`config.mk`:
```
export PLATFORM = ihp-sg13g2
export DESIGN_NAME = round_robin_arbitrado_tester_flat
export DESIGN_NICKNAME = d
export VERILOG_FILES = /design/src/rtl/round_robin_arbitrado_tester_if.sv /design/src/rtl/round_robin_arbitrado_tester.sv /design/src/flat_wrapper.sv
export SDC_FILE = /design/constraint.sdc
export NUM_CORES = 1
export LEC_CHECK = 0
export BUFFER_PORTS_ARGS = -buffer_cell sg13g2_buf_2
export CORE_MARGIN = 17
export CORE_UTILIZATION = 55
export CTS_CLUSTER_DIAMETER = 200
export DETAILED_ROUTE_END_ITERATION = 12
export HOLD_SLACK_MARGIN = 0.12
export PLACE_DENSITY_LB_ADDON = 0.1
export SYNTH_ARGS = -nofsm -noshare
export SYNTH_HDL_FRONTEND = slang
export SYNTH_SLANG_ARGS = --single-unit
```
`constraint.sdc`:
```
create_clock -name clk -period 2.2 [get_ports clk]
set_clock_uncertainty 0.1 [all_clocks]
set_input_delay 0.44 -clock clk [delete_from_list [all_inputs] [get_ports clk]]
set_output_delay 0.44 -clock clk [all_outputs]
set_load 0.02 [all_outputs]
```
`src/rtl/round_robin_arbitrado_tester_if.sv`:
```
// Bus between the queue FIFOs / schedule tables and the two-lane weighted round-robin arbiter.
interface round_robin_arbitrado_tester_if #(
  parameter int QUEUE_QUANTITY = 4,
  parameter int MAX_WEIGHT     = 64,
  parameter int TABLE_SIZE     = 8
);
  localparam int SW = $clog2(QUEUE_QUANTITY);
  localparam int WW = $clog2(MAX_WEIGHT);

  logic                      enb;
  logic [TABLE_SIZE*WW-1:0]  pesos;
  logic [TABLE_SIZE*SW-1:0]  selecciones;
  logic [QUEUE_QUANTITY-1:0] buf_empty;
  logic [SW-1:0]             selector;
  logic                      selector_enb;
  logic [SW-1:0]             sint_selector;
  logic                      sint_selector_enb;

  modport master (
    output enb, pesos, selecciones, buf_empty,
    input  selector, selector_enb, sint_selector, sint_selector_enb
  );

  modport slave (
    input  enb, pesos, selecciones, buf_empty,
    output selector, selector_enb, sint_selector, sint_selector_enb
  );
endinterface

```
`src/rtl/round_robin_arbitrado_tester.sv`:
```
// Table-driven weighted round-robin arbiter with two independently coded lanes that must agree.
// Optional macro RR_LANE_CHECK_EN adds a sticky lane_mismatch output comparing both lanes.
module round_robin_arbitrado_tester #(
  parameter int QUEUE_QUANTITY = 4,
  parameter int DATA_BITS      = 8,
  parameter int MAX_WEIGHT     = 64,
  parameter int BUF_WIDTH      = 3,
  parameter int TABLE_SIZE     = 8
) (
  input  logic clk,
  input  logic rst,
  round_robin_arbitrado_tester_if.slave bus
`ifdef RR_LANE_CHECK_EN
  ,
  output logic lane_mismatch
`endif
);
  localparam int SW = $clog2(QUEUE_QUANTITY);
  localparam int WW = $clog2(MAX_WEIGHT);
  localparam int PW = $clog2(TABLE_SIZE);
  localparam logic [PW-1:0] LAST_PTR = PW'(TABLE_SIZE - 1);

  // DATA_BITS and BUF_WIDTH describe the surrounding FIFOs; only sanity-checked here.
  if (DATA_BITS < 1 || BUF_WIDTH < 1 || TABLE_SIZE < 2 ||
      QUEUE_QUANTITY < 2 || MAX_WEIGHT < 2) begin : g_bad_cfg
    $error("round_robin_arbitrado_tester: unsupported parameter set");
  end

  // ---------------------------------------------------------------
  // Primary lane: direct indexed table lookup
  // ---------------------------------------------------------------
  logic [PW-1:0] ptr_a_q, ptr_a_d;
  logic [WW-1:0] cnt_a_q, cnt_a_d;
  logic [SW-1:0] sel_a_q, sel_a_d;
  logic          enb_a_q, enb_a_d;
  logic [SW-1:0] q_a;
  logic [WW-1:0] w_a;

  assign q_a = bus.selecciones[ptr_a_q*SW +: SW];
  assign w_a = bus.pesos[ptr_a_q*WW +: WW];

  always_comb begin
    ptr_a_d = ptr_a_q;
    cnt_a_d = cnt_a_q;
    sel_a_d = sel_a_q;
    enb_a_d = 1'b0;
    if (bus.enb) begin
      if (w_a == '0 || bus.buf_empty[q_a]) begin
        ptr_a_d = (ptr_a_q == LAST_PTR) ? '0 : ptr_a_q + 1'b1;
        cnt_a_d = '0;
      end else begin
        sel_a_d = q_a;
        enb_a_d = 1'b1;
        if (cnt_a_q == w_a - 1'b1) begin
          ptr_a_d = (ptr_a_q == LAST_PTR) ? '0 : ptr_a_q + 1'b1;
          cnt_a_d = '0;
        end else begin
          cnt_a_d = cnt_a_q + 1'b1;
        end
      end
    end
  end

  always_ff @(posedge clk or negedge rst) begin
    if (!rst) begin
      ptr_a_q <= '0;
      cnt_a_q <= '0;
      sel_a_q <= '0;
      enb_a_q <= 1'b0;
    end else begin
      ptr_a_q <= ptr_a_d;
      cnt_a_q <= cnt_a_d;
      sel_a_q <= sel_a_d;
      enb_a_q <= enb_a_d;
    end
  end

  // ---------------------------------------------------------------
  // Second lane: one-hot AND-OR table mux, terminal test as cnt+1==w
  // ---------------------------------------------------------------
  logic [PW-1:0]             ptr_b_q, ptr_b_d;
  logic [WW-1:0]             cnt_b_q, cnt_b_d;
  logic [SW-1:0]             sel_b_q, sel_b_d;
  logic                      enb_b_q, enb_b_d;
  logic [TABLE_SIZE-1:0]     hit_b;
  logic [WW-1:0]             w_ent_b [TABLE_SIZE];
  logic [SW-1:0]             q_ent_b [TABLE_SIZE];
  logic [QUEUE_QUANTITY-1:0] qhit_b;
  logic [WW-1:0]             w_b;
  logic [SW-1:0]             q_b;
  logic                      empty_b;
  logic                      skip_b;
  logic                      last_b;

  for (genvar gi = 0; gi < TABLE_SIZE; gi++) begin : g_entry
    assign hit_b[gi]   = (ptr_b_q == PW'(gi));
    assign w_ent_b[gi] = bus.pesos[gi*WW +: WW] & {WW{hit_b[gi]}};
    assign q_ent_b[gi] = bus.selecciones[gi*SW +: SW] & {SW{hit_b[gi]}};
  end

  always_comb begin
    w_b = '0;
    q_b = '0;
    for (int i = 0; i < TABLE_SIZE; i++) begin
      w_b = w_b | w_ent_b[i];
      q_b = q_b | q_ent_b[i];
    end
  end

  for (genvar gi = 0; gi < QUEUE_QUANTITY; gi++) begin : g_queue
    assign qhit_b[gi] = (q_b == SW'(gi)) & bus.buf_empty[gi];
  end

  assign empty_b = |qhit_b;
  assign skip_b  = (w_b == '0) | empty_b;
  assign last_b  = (({1'b0, cnt_b_q} + 1'b1) == {1'b0, w_b});

  always_comb begin
    ptr_b_d = ptr_b_q;
    cnt_b_d = cnt_b_q;
    sel_b_d = sel_b_q;
    enb_b_d = 1'b0;
    if (bus.enb) begin
      enb_b_d = ~skip_b;
      if (!skip_b) begin
        sel_b_d = q_b;
      end
      // A skipped entry and a finished entry both move on with a fresh slot count.
      if (skip_b || last_b) begin
        ptr_b_d = (ptr_b_q == LAST_PTR) ? '0 : ptr_b_q + 1'b1;
        cnt_b_d = '0;
      end else begin
        cnt_b_d = cnt_b_q + 1'b1;
      end
    end
  end

  always_ff @(posedge clk or negedge rst) begin
    if (!rst) begin
      ptr_b_q <= '0;
      cnt_b_q <= '0;
      sel_b_q <= '0;
      enb_b_q <= 1'b0;
    end else begin
      ptr_b_q <= ptr_b_d;
      cnt_b_q <= cnt_b_d;
      sel_b_q <= sel_b_d;
      enb_b_q <= enb_b_d;
    end
  end

  assign bus.selector          = sel_a_q;
  assign bus.selector_enb      = enb_a_q;
  assign bus.sint_selector     = sel_b_q;
  assign bus.sint_selector_enb = enb_b_q;

`ifdef RR_LANE_CHECK_EN
  logic mism_q, mism_d;

  assign mism_d = mism_q | ({sel_a_q, enb_a_q} != {sel_b_q, enb_b_q});

  always_ff @(posedge clk or negedge rst) begin
    if (!rst) begin
      mism_q <= 1'b0;
    end else begin
      mism_q <= mism_d;
    end
  end

  assign lane_mismatch = mism_q;
`endif

endmodule

```
`src/flat_wrapper.sv`:
```
// flat-port wrapper written by rule: the top's interface ports become plain ports
module round_robin_arbitrado_tester_flat 
#(
  parameter int QUEUE_QUANTITY = 4,
  parameter int DATA_BITS      = 8,
  parameter int MAX_WEIGHT     = 64,
  parameter int BUF_WIDTH      = 3,
  parameter int TABLE_SIZE     = 8
)
  (clk, rst, bus_enb, bus_pesos, bus_selecciones, bus_buf_empty, bus_selector, bus_selector_enb, bus_sint_selector, bus_sint_selector_enb);
  round_robin_arbitrado_tester_if #(.QUEUE_QUANTITY(QUEUE_QUANTITY), .MAX_WEIGHT(MAX_WEIGHT), .TABLE_SIZE(TABLE_SIZE)) bus_i ();
  input  logic clk;
  input  logic rst;
  input wire logic [$bits(bus_i.enb)-1:0] bus_enb;
  input wire logic [$bits(bus_i.pesos)-1:0] bus_pesos;
  input wire logic [$bits(bus_i.selecciones)-1:0] bus_selecciones;
  input wire logic [$bits(bus_i.buf_empty)-1:0] bus_buf_empty;
  output wire logic [$bits(bus_i.selector)-1:0] bus_selector;
  output wire logic [$bits(bus_i.selector_enb)-1:0] bus_selector_enb;
  output wire logic [$bits(bus_i.sint_selector)-1:0] bus_sint_selector;
  output wire logic [$bits(bus_i.sint_selector_enb)-1:0] bus_sint_selector_enb;
  assign bus_i.enb = bus_enb;
  assign bus_i.pesos = bus_pesos;
  assign bus_i.selecciones = bus_selecciones;
  assign bus_i.buf_empty = bus_buf_empty;
  assign bus_selector = bus_i.selector;
  assign bus_selector_enb = bus_i.selector_enb;
  assign bus_sint_selector = bus_i.sint_selector;
  assign bus_sint_selector_enb = bus_i.sint_selector_enb;
  round_robin_arbitrado_tester #(.QUEUE_QUANTITY(QUEUE_QUANTITY), .DATA_BITS(DATA_BITS), .MAX_WEIGHT(MAX_WEIGHT), .BUF_WIDTH(BUF_WIDTH), .TABLE_SIZE(TABLE_SIZE)) u_core (.clk(clk), .rst(rst), .bus(bus_i));
endmodule
```
==> key figures, run 1 <==
Yosys
  – Synth area leader: dfrbpq_1
  – Post-Syn Nets: between 300 and 400
  – Synth top area cells: dfrbpq_1, mux4_1, mux2_1
  – Cell area after synthesis: a little over 5000 um^2
  – Ys Warns: 1
  – Gate count after technology mapping: 310
  – Post-synthesis sequential area ratio: 0.231
  – Syn avg cell area: approximately 16 um^2
  – Dominant synthesized flop cell: dfrbpq_1
  – Top-area cell type share of the netlist area: 0.231
  – Count of unique library cells instantiated by Yosys: 34
  – Yosys reg bits: 24

Global route
  – Largest net degree at the start of global routing: 9
  – Number of global-route vias before repair: around 2700
  – GR Overflow Total: 0
  – First-pass GRT wire length: around 17000 um
  – Initial antenna violation count: 0
  – All-layer global routing usage: 0.0899

Pwr
  – Switching share of total power: 0.370
  – Combinational power share: 0.648
  – Leakage power: 214 nW
  – Power per cell area: roughly 530 nW/um^2
  – Max VDD drop: approximately 0.011 V
  – Clk pwr share: 0.054
  – Sequential share of power: 0.298
  – Internal power: between 1.5 and 2 mW
  – NetSw: ~1.1 mW

Worst setup path
  – Crit end category: register
  – CP cell instances: buf_2 -> mux2_1 -> mux4_1 -> xnor2_1 -> nor3_1 -> or2_1 -> a22oi_1 -> o21ai_1 -> buf_1 -> a21oi_2
  – CP max stage delay: roughly 0.27 ns
  – Critical Path RT: roughly 2.2 ns
  – Critical-path top delay cell: dfrbpq_1
  – CP Max Fanout: 8
  – Kind of critical path: reg -> reg
  – Crit path launch type: register
  – Crit path arrival time: about 2.0 ns
  – Worst r2r src: u_core.ptr_a_q[2]
  – Setup crit start: u_core.ptr_a_q[2]

STA
  – Final hold vios: 0
  – Fin. max-slew vios: 0
  – Slew @ Worst Pin: roughly 0.3 ns
  – Setup TNS: 0 ns
  – Post-route setup slack: 0.150 ns
  – Final period utilization: 0.932
  – Max-fanout violation count: 0
  – # setup viols final: 0
  – Slew HR: 0.881
  – WHS: a little over 0.2 ns
  – Final worst path period need: between 2 and 2.5 ns
  – RSZ-0062 raised after global routing: false
  – FMAX: about 0.5 GHz

Detailed routing
  – Metal3 routed WL: approximately 5600 um
  – Initial DRC count: approximately 180
  – Drt via density: roughly 6.5
  – WL final: 11400 um
  – Total number of vias: 2635
  – ANT nets after route: 0
  – Metal2 WL: 5260 um
  – Drt first pass iters: 4
  – WL/cell: approximately 28 um
  – DRC: 0
  – Metal4 Wirelength: about 520 um

Die
  – Total die area: between 15000 and 20000 um^2
  – # rows: 24
  – Core ar.: 8670 um^2
  – # Taps: 0
  – Die height: between 100 and 150 um
  – DIE WIDTH: 130 um
  – Starting Density: 0.588
  – Boundary Pins: 77

Finish
  – N_diodes: 0
  – Final nets: approximately 480
  – Fraction of layout cells with a size suffix above 1: 0.260
  – Final instance area: a little under 6000 um^2
  – Synth-to-Final Area Change: 14.5%
  – Final Util: 0.673

Clock network
  – Clock Latency Late Sink: 0.19 ns
  – CTS H-tree depth: 2
  – CTS root buf: buf_4
  – CTS Buf Count: 5
  – Hold_buf cts: 0
  – Clk slew on worst S/H paths: approximately 0.04 ns
  – CTS tree: built
  – Clock sink total: 24
  – Max clock buf depth: 2

Worst hold path
  – Hold_sp: u_core.bus.sint_selector[1]
  – Hold Crit Class: reg -> reg

Run status
  – Status: complete, no violations

Placed design
  – Post-placement cell area: between 5000 and 6000 um^2
  – Port bufs: between 70 and 80
  – HPWL after detailed placement: between 9000 and 10000 um
  – Routability Congestion: just under 0.6
  – Placement-stage worst setup slack: roughly 0.10 ns

Job
  – Max cap viols: 0
-- power by group through the flow --
stage | logic [mW] | registers (mW) | clock network (mW)
after floorplan | 1.67 | 0.882 | 0
after global placement | 1.92 | 0.922 | 0
after detailed placement | 1.96 | 0.926 | 0
after CTS | 1.97 | 0.920 | 0.174
after global routing | 2.16 | 0.940 | 0.188
final | 2.00 | 0.919 | 0.168
-- state kept, by name, indices dropped and copies added, names as in the netlist --
name,cells
u_core.cnt_a_q,6
u_core.cnt_b_q,6
u_core.ptr_a_q,3
u_core.ptr_b_q,3
u_core.bus.selector,2
u_core.bus.sint_selector,2
u_core.bus.selector_enb,1
u_core.bus.sint_selector_enb,1
-- repair_timing --
item	CTS	global route
setup endpoints to repair	0	7
gates resized for setup	0	1
setup buffers	0	4
-- worst max-delay path: cells and delay by family, from the launching register on --
| kind | cells | cell delay [ns] |
|---|---|---|
| buf+inv | 2 | 0.39 |
| xor+xnor | 1 | 0.15 |
| mux | 2 | 0.41 |
| compound gates | 3 | 0.33 |
| simple gates | 2 | 0.25 |
| flops | 1 | 0.27 |
-- final cells by class --
class                   count  area, um^2
clock buffers               5        72.6
inverters                  12        67.1
flip-flops and latches     24        1180
multi-input cells         249        3470
fillers                   436        2830
repair buffers            118        1040
-- per-layer routing --
layer   GRT usage  vias to the layer above  share of wire
Metal1          -                     1383              -
Metal2      0.209                     1180           0.46
Metal5          0                        -              0
Metal4          0                        0          0.046
Metal3      0.156                       72           0.49
-- metrics by stage --
step	cells	power, mW
finish	408	3.09
global route	408	3.29
CTS	404	3.06
detailed placement	399	2.89
global placement	399	2.84
floorplan	310	2.56
-- cells in the final DEF (no fill, tap or decap), types with 5 or more instances in the layout --
master    count
inv_1        11
nand4_1      10
nor2b_1       8
a21oi_1       7
nand3b_1     11
or4_1         5
mux4_1       21
mux2_1       37
nor2_1       22
and2_1       11
buf_1        32
nand2b_1      7
nand2_1      11
dfrbpq_1     23
o21ai_1      18
a21oi_2       7
buf_2        84
nor3_1        6
xnor2_1      13
buf_4         5
nand3_1      24
-- synthesized netlist by cell type (all sizes together) (6+ instances only) --
cell type / count
mux2: 37
xnor2: 13
a21oi: 14
mux4: 21
nor2b: 8
nor2: 22
and2: 11
buf: 25
dfrbpq: 24
nand3: 24
nand2: 11
inv: 12
nand4: 10
nor4: 6
nor3: 10
nand2b: 7
nand3b: 11
o21ai: 18
-- cells by family after synthesis --
| family | count (synthesis) | share of synthesized area |
|---|---|---|
| xor gates and xnor gates | 17 | 0.0485 |
| AOI/OAI and AO/OA | 40 | 0.0851 |
| DFF | 24 | 0.231 |
| muxes | 58 | 0.289 |
| buffers and inverters | 37 | 0.0869 |
| and+or+nand+nor | 134 | 0.260 |
-- path summary, 6_finish.rpt --
check,slack (ns),endpoint,cells after the start
worst max-delay path,0.15,u_core.cnt_a_q[1],10
worst min-delay path,0.21,u_core.bus.sint_selector[1],2
worst max register to register,0.15,u_core.cnt_a_q[1],10
worst min register to register,0.21,u_core.bus.sint_selector[1],2
max in group asynchronous,1.35,u_core.cnt_b_q[3],2
min in group asynchronous,0.37,u_core.cnt_a_q[0],1
Power figures use the tool's default switching activity.
==> run 2: changes to the inputs <==
--- a/config.mk
+++ b/config.mk
@@ -5,6 +5,7 @@
 export SDC_FILE = /design/constraint.sdc
 export NUM_CORES = 1
 export LEC_CHECK = 0
+export ABC_AREA = 1
 export BUFFER_PORTS_ARGS = -buffer_cell sg13g2_buf_2
 export CORE_MARGIN = 17
 export CORE_UTILIZATION = 55
==> key figures, run 2 <==
Worst setup path
  – Worst r2r src: u_core.ptr_a_q[1] (was u_core.ptr_a_q[2])
  – Kind of critical path: reg -> reg (unchanged)
  – Crit end category: register (unchanged)
  – Crit path launch type: register (unchanged)
  – R2r setup slk: 0.21 ns (was 0.15 ns)
  – Crit path arrival time: 1.95 ns (was 2.02 ns)
  – Setup crit start: u_core.ptr_a_q[1] (was u_core.ptr_a_q[2])
  – CP Max Fanout: 8 (unchanged)
  – FF-to-FF path depth: 15 (was 10)
  – R2r endpoint: u_core.ptr_a_q[1] (was u_core.cnt_a_q[1])
  – Critical Path RT: 2.16 ns (was 2.17 ns)

Yosys
  – Dominant synthesized flop cell: dfrbpq_1 (unchanged)
  – Most common cell in the netlist: nand2_1 (was mux2_1)
  – Yosys reg bits: 24 (unchanged)
  – Gate count after technology mapping: 397 (was 310)
  – Cell area after synthesis: 4770 um^2 (was 5090 um^2)
  – Syn avg cell area: 12.0 um^2 (was 16.4 um^2)
  – Synth top area cells: dfrbpq_1, nand2_1, nand3_1 (was dfrbpq_1, mux4_1, mux2_1)
  – Post-synthesis sequential area ratio: 0.247 (was 0.231)
  – Top-area cell type share of the netlist area: 0.247 (was 0.231)
  – Ys Warns: 1 (unchanged)
  – Top cells by count, synth: nand2_1, nand3_1, inv_1 (was mux2_1, dfrbpq_1, nand3_1)
  – Count of unique library cells instantiated by Yosys: 32 (was 34)
  – Synth area leader: dfrbpq_1 (unchanged)
  – Post-Syn Nets: 468 (was 381)

Finish
  – Final nets: 560 (was 481)
  – Fill cell count: 510 (was 436)
  – Final Util: 0.643 (was 0.673)
  – Regs by FF count: u_core.cnt_a_q: 6 flops, u_core.cnt_b_q: 6 flops (unchanged)
  – Commonest non-fill, non-tap cells in the layout: buf_2, nand2_1, nand3_1 (was buf_2, mux2_1, buf_1)
  – Fraction of layout cells with a size suffix above 1: 0.267 (was 0.260)
  – N_diodes: 0 (unchanged)
  – Synth-to-Final Area Change: 13.3% (was 14.5%)
  – Commonest non-fill, non-tap cell in the layout: buf_2 (unchanged)

Detailed routing
  – WL/cell: 24.2 um (was 28.0 um)
  – ANT nets after route: 0 (unchanged)
  – DRC: 0 (unchanged)
  – Initial DRC count: 190 (was 177)
  – Total number of vias: 2864 (was 2635)
  – Metal3 routed WL: 5030 um (was 5640 um)
  – Top sig layer: Metal4 (unchanged)
  – Metal2 WL: 6270 um (was 5260 um)
  – WL final: 11800 um (was 11400 um)
  – Drt via density: 5.88 (was 6.46)
  – Metal4 Wirelength: 507 um (was 524 um)
  – Drt first pass iters: 4 (unchanged)

Die
  – DIE WIDTH: 127 um (was 130 um)
  – Total die area: 16200 um^2 (was 17000 um^2)
  – Starting Density: 0.567 (was 0.588)
  – # rows: 24 (unchanged)
  – Core ar.: 8400 um^2 (was 8670 um^2)
  – Boundary Pins: 77 (unchanged)
  – Die height: 127 um (was 130 um)
  – # Taps: 0 (unchanged)

Run status
  – Status: complete, no violations (unchanged)

STA
  – Fin. max-slew vios: 0 (unchanged)
  – RSZ-0062 raised after global routing: false (unchanged)
  – Max-fanout violation count: 0 (unchanged)
  – Slew @ Worst Pin: 0.364 ns (was 0.298 ns)
  – Final worst path period need: 1.99 ns (was 2.05 ns)
  – Final hold vios: 0 (unchanged)
  – Setup TNS: 0 ns (unchanged)
  – Slew HR: 0.855 (was 0.881)
  – # setup viols final: 0 (unchanged)
  – Final period utilization: 0.903 (was 0.932)
  – FMAX: 0.503 GHz (was 0.488 GHz)

Global route
  – Number of global-route vias before repair: 2909 (was 2722)
  – Initial antenna violation count: 0 (unchanged)
  – GR Overflow Total: 0 (unchanged)
  – First-pass GRT wire length: 18500 um (was 17300 um)
  – Largest net degree at the start of global routing: 9 (unchanged)
  – All-layer global routing usage: 0.102 (was 0.0899)

Pwr
  – Power per cell area: 537 nW/um^2 (was 529 nW/um^2)
  – Max VDD drop: 0.00991 V (was 0.0106 V)
  – Leakage power: 206 nW (was 214 nW)

Clock network
  – Cts repair resizes: 0 (unchanged)
  – CTS root buf: buf_4 (unchanged)
  – # Post-CTS Setup Buffers: 0 (unchanged)
  – CTS tree: built (unchanged)
  – CTS Buf Count: 5 (unchanged)
  – CTS H-tree depth: 2 (unchanged)
  – Clk slew on worst S/H paths: 0.05 ns (was 0.04 ns)
  – Clock sink total: 24 (unchanged)
  – Hold_buf cts: 0 (unchanged)
  – Clock Latency Late Sink: 0.19 ns (about the same)
  – Max clock buf depth: 2 (unchanged)

Placed design
  – Port bufs: 76 (unchanged)
  – HPWL after detailed placement: 9920 um (was 9850 um)
  – Routability Congestion: 0.509 (was 0.596)

Worst hold path
  – Hold_sp: u_core.bus.selector[0] (was u_core.bus.sint_selector[1])
  – Hold Crit Class: reg -> reg (unchanged)
  – Hold endpoint: u_core.bus.selector[0] (was u_core.bus.sint_selector[1])
  – Hold Path Stages: 2 (unchanged)

Job
  – Max cap viols: 0 (unchanged)
-- run 2: cell types whose count changed after synthesis, moves of 16 or more --
cell     delta
inv_1      +22
nand2_2    +19
nand3_1    +16
a22oi_1    +20
mux4_1     -21
nand2_1    +63
mux2_1     -34
-- run 2: worst max path at each step --
| stage | slack [ns] | cells after the start | to |
|---|---|---|---|
| after floorplan | 0.56 | 16 | u_core.cnt_a_q[4] |
| after global placement | 0.28 | 14 | u_core.ptr_a_q[1] |
| after detailed placement | 0.25 | 15 | u_core.ptr_a_q[1] |
| after CTS | 0.23 | 15 | u_core.ptr_a_q[1] |
| after global routing | 0.02 | 16 | u_core.ptr_a_q[1] |
| final | 0.21 | 15 | u_core.ptr_a_q[1] |
-- run 2: report_power, final --
| part | internal (mW) | switching [mW] | total [mW] |
|---|---|---|---|
| clock network | 0.0839 | 0.0932 | 0.177 |
| registers | 0.817 | 0.104 | 0.921 |
| logic | 0.699 | 1.11 | 1.80 |
-- run 2: logic make-up after synthesis --
| family | count (synthesis) | synth area share |
|---|---|---|
| compound gates | 69 | 0.147 |
| xor+xnor | 18 | 0.0548 |
| buf+inv | 53 | 0.113 |
| flops | 24 | 0.247 |
| mux | 3 | 0.0114 |
| simple gates | 230 | 0.427 |
-- run 2: layer usage --
metal   track usage  vias to the layer above
Metal4            0                        0
Metal5            0                        -
Metal2        0.262                     1262
Metal3        0.157                       79
Metal1            -                     1523
-- run 2: metrics by stage --
stage / worst slack [ns] / cells / power [mW] / hold slack (ns) / instance area [um^2]
after detailed placement: 0.249 / 482 / 2.71 / 0.196 / 5330
after CTS: 0.230 / 487 / 2.89 / 0.209 / 5400
after global placement: 0.276 / 482 / 2.68 / 0.183 / 5330
final: 0.213 / 487 / 2.90 / 0.206 / 5400
after floorplan: 0.562 / 397 / 2.41 / 0.177 / 4770
after global routing: 0.0183 / 487 / 3.15 / 0.233 / 5400
-- run 2: area by class of cell --
class,instances,area (um^2),area share
repair buffers,97,847,0.157
multi-input cells,320,3050,0.565
clock buffers,5,72.6,0.0134
flip-flops and latches,24,1180,0.218
inverters,41,252,0.0467
-- run 2: worst max-delay path: stages, from the launching register on --
cell and delay, ns:
dfrbpq_1 0.24, inv_2 0.13, nor2_2 0.11, buf_1 0.17
a22oi_1 0.11, nand2_1 0.06, o21ai_1 0.18, nand3_1 0.21
nand3_1 0.10, nand2_2 0.07, nor2_2 0.06, nand2_2 0.05
nand2_2 0.05, nand2_2 0.09, nand2_1 0.06, nand2_1 0.07
==> run 3: changes to the inputs <==
==> constraint.sdc (replaced) <==
create_clock -name clk -period 2.2 [get_ports clk]
set_clock_uncertainty 0.1 [all_clocks]
set_input_delay 0.22 -clock clk [delete_from_list [all_inputs] [get_ports clk]]
set_output_delay 0.22 -clock clk [all_outputs]
set_load 0.02 [all_outputs]
==> key figures, run 3 (synthesis gave the netlist of run 2 again) <==
Clock network
  – Max clock buf depth: 2 (unchanged)
  – CTS H-tree depth: 2 (unchanged)
  – Clock sink total: 24 (unchanged)
  – Clk slew on worst S/H paths: 0.05 ns (about the same)
  – CTS tree: built (unchanged)
  – Clock Latency Late Sink: 0.19 ns (about the same)
  – CTS Buf Count: 5 (unchanged)
  – CTS root buf: buf_4 (unchanged)

Global route
  – All-layer global routing usage: 0.103 (was 0.102)
  – Initial antenna violation count: 0 (unchanged)
  – GR Overflow Total: 0 (unchanged)
  – First-pass GRT wire length: 18500 um (about the same)
  – Largest net degree at the start of global routing: 9 (unchanged)
  – Number of global-route vias before repair: 2956 (was 2909)

Detailed routing
  – WL final: 11800 um (about the same)
  – DRC: 0 (unchanged)
  – Initial DRC count: 237 (was 190)
  – Drt via density: 6.06 (was 5.88)
  – Total number of vias: 2939 (was 2864)
  – Drt first pass iters: 4 (unchanged)
  – ANT nets after route: 0 (unchanged)
  – WL/cell: 24.3 um (was 24.2 um)

Worst setup path
  – CP Max Fanout: 8 (unchanged)
  – Kind of critical path: reg -> reg (unchanged)
  – Crit path launch type: register (unchanged)
  – Critical-path top delay cell: dfrbpq_1 (unchanged)
  – CP cell instances: buf_2 -> buf_1 -> nand3_1 -> nand2_1 -> nor2b_1 -> nand2_1 -> nand2_2 -> nand2_2 -> nor2b_2 -> nand3_1 -> nand3_1 -> nand2_1 -> nor2_2 -> nand2_2 -> nand2_2 -> nand2_2 -> inv_4 -> nor2_2 (was inv_2 -> nor2_2 -> buf_1 -> a22oi_1 -> nand2_1 -> o21ai_1 -> nand3_1 -> nand3_1 -> nand2_2 -> nor2_2 -> nand2_2 -> nand2_2 -> nand2_2 -> nand2_1 -> nand2_1)
  – Crit end category: register (unchanged)
  – Crit path arrival time: 1.98 ns (was 1.95 ns)
  – Most used cell, CP: nand2_2 (unchanged)
  – Critical Path RT: 2.18 ns (was 2.16 ns)
  – CP max stage delay: 0.26 ns (was 0.24 ns)

Placed design
  – HPWL after detailed placement: 9880 um (was 9920 um)
  – Routability Congestion: 0.507 (was 0.509)
  – Port bufs: 76 (unchanged)
  – Placed Cells: 479 (was 482)
  – Post-placement cell area: 5310 um^2 (was 5330 um^2)

Finish
  – Synth-to-Final Area Change: 13.0% (was 13.3%)
  – Final nets: 558 (was 560)
  – Post-Layout Cell Count: 485 (was 487)
  – N_diodes: 0 (unchanged)
  – Commonest non-fill, non-tap cell in the layout: buf_2 (unchanged)
  – Commonest non-fill, non-tap cells in the layout: buf_2, nand2_1, nand3_1 (unchanged)
  – Fraction of layout cells with a size suffix above 1: 0.270 (was 0.267)
  – Regs by FF count: u_core.cnt_a_q: 6 flops, u_core.cnt_b_q: 6 flops (unchanged)
  – Final instance area: 5390 um^2 (was 5400 um^2)

STA
  – Slew HR: 0.817 (was 0.855)
  – Final worst path period need: 2.00 ns (was 1.99 ns)
  – Slew @ Worst Pin: 0.458 ns (was 0.364 ns)
  – FMAX: 0.500 GHz (was 0.503 GHz)
  – Fin. max-slew vios: 0 (unchanged)
  – # setup viols final: 0 (unchanged)
  – Final hold vios: 0 (unchanged)
  – RSZ-0062 raised after global routing: false (unchanged)
  – Final period utilization: 0.910 (was 0.903)
  – WHS: 0.167 ns (was 0.206 ns)
  – Max-fanout violation count: 0 (unchanged)
  – Setup TNS: 0 ns (unchanged)

Die
  – # rows: 24 (unchanged)
  – Total die area: 16200 um^2 (unchanged)
  – Starting Density: 0.567 (unchanged)
  – Core ar.: 8400 um^2 (unchanged)
  – Boundary Pins: 77 (unchanged)
  – Die height: 127 um (unchanged)
  – DIE WIDTH: 127 um (unchanged)
  – # Taps: 0 (unchanged)

Job
  – Max cap viols: 0 (unchanged)

Pwr
  – Leakage power: 210 nW (was 206 nW)
  – Power per cell area: 538 nW/um^2 (was 537 nW/um^2)
  – Max VDD drop: 0.00550 V (was 0.00991 V)

Worst hold path
  – Hold Crit Class: in -> async (was reg -> reg)

Run status
  – Status: complete, no violations (unchanged)
==> run 3: where the power goes <==
part,switching [mW],internal (mW)
clock network,0.0972,0.0840
logic,1.10,0.699
registers,0.105,0.817
total,1.30,1.60
==> run 3: final cells by class <==
type                       count  area (um^2)
multi-input combinational    320         3050
fill                         490         3020
sequential                    24         1180
timing repair buffer          95          835
inverter                      41          252
clock buffer                   5         72.6
==> run 3: final timing paths <==
path | from | end | slack (ns) | cells past startpoint
worst min register to register | u_core.bus.selector[0] | u_core.bus.selector[0] | 0.19 | 2
worst max-delay path | u_core.ptr_a_q[1] | u_core.cnt_a_q[1] | 0.20 | 18
min in group clk | u_core.bus.selector[0] | u_core.bus.selector[0] | 0.19 | 2
max in group asynchronous | rst | u_core.cnt_b_q[1] | 1.55 | 2
worst min-delay path | rst | u_core.cnt_b_q[2] | 0.17 | 1
worst max register to register | u_core.ptr_a_q[1] | u_core.cnt_a_q[1] | 0.20 | 18
==> run 3: metal layers <==
layer,wire (um),global-route usage
Metal2,6200,0.268
Metal3,4890,0.156
Metal4,672,0
Metal5,16,0
==> run 3: critical path, delay by kind of cell (launching register included) <==
family                 cells  cell delay, ns
DFF                        1            0.26
and+or+nand+nor           15            1.17
buffers and inverters      3            0.39
==> run 3: stage by stage <==
stage / setup WS, ns / util / total power, mW
3_3_place_gp: 0.254 / 0.631 / 2.67
2_1_floorplan: 0.666 / - / 2.41
6_report: 0.198 / 0.641 / 2.90
3_5_place_dp: 0.200 / 0.631 / 2.70
4_1_cts: 0.190 / 0.640 / 2.88
5_1_grt: 0.00422 / 0.641 / 3.15
==> run 3: timing repair <==
action,4_1_cts,5_1_grt
setup endpoints to repair,0,5
gates resized for setup,0,1
hold buffers,0,0
setup buffers,0,1
endpoints found under the hold margin,0,0
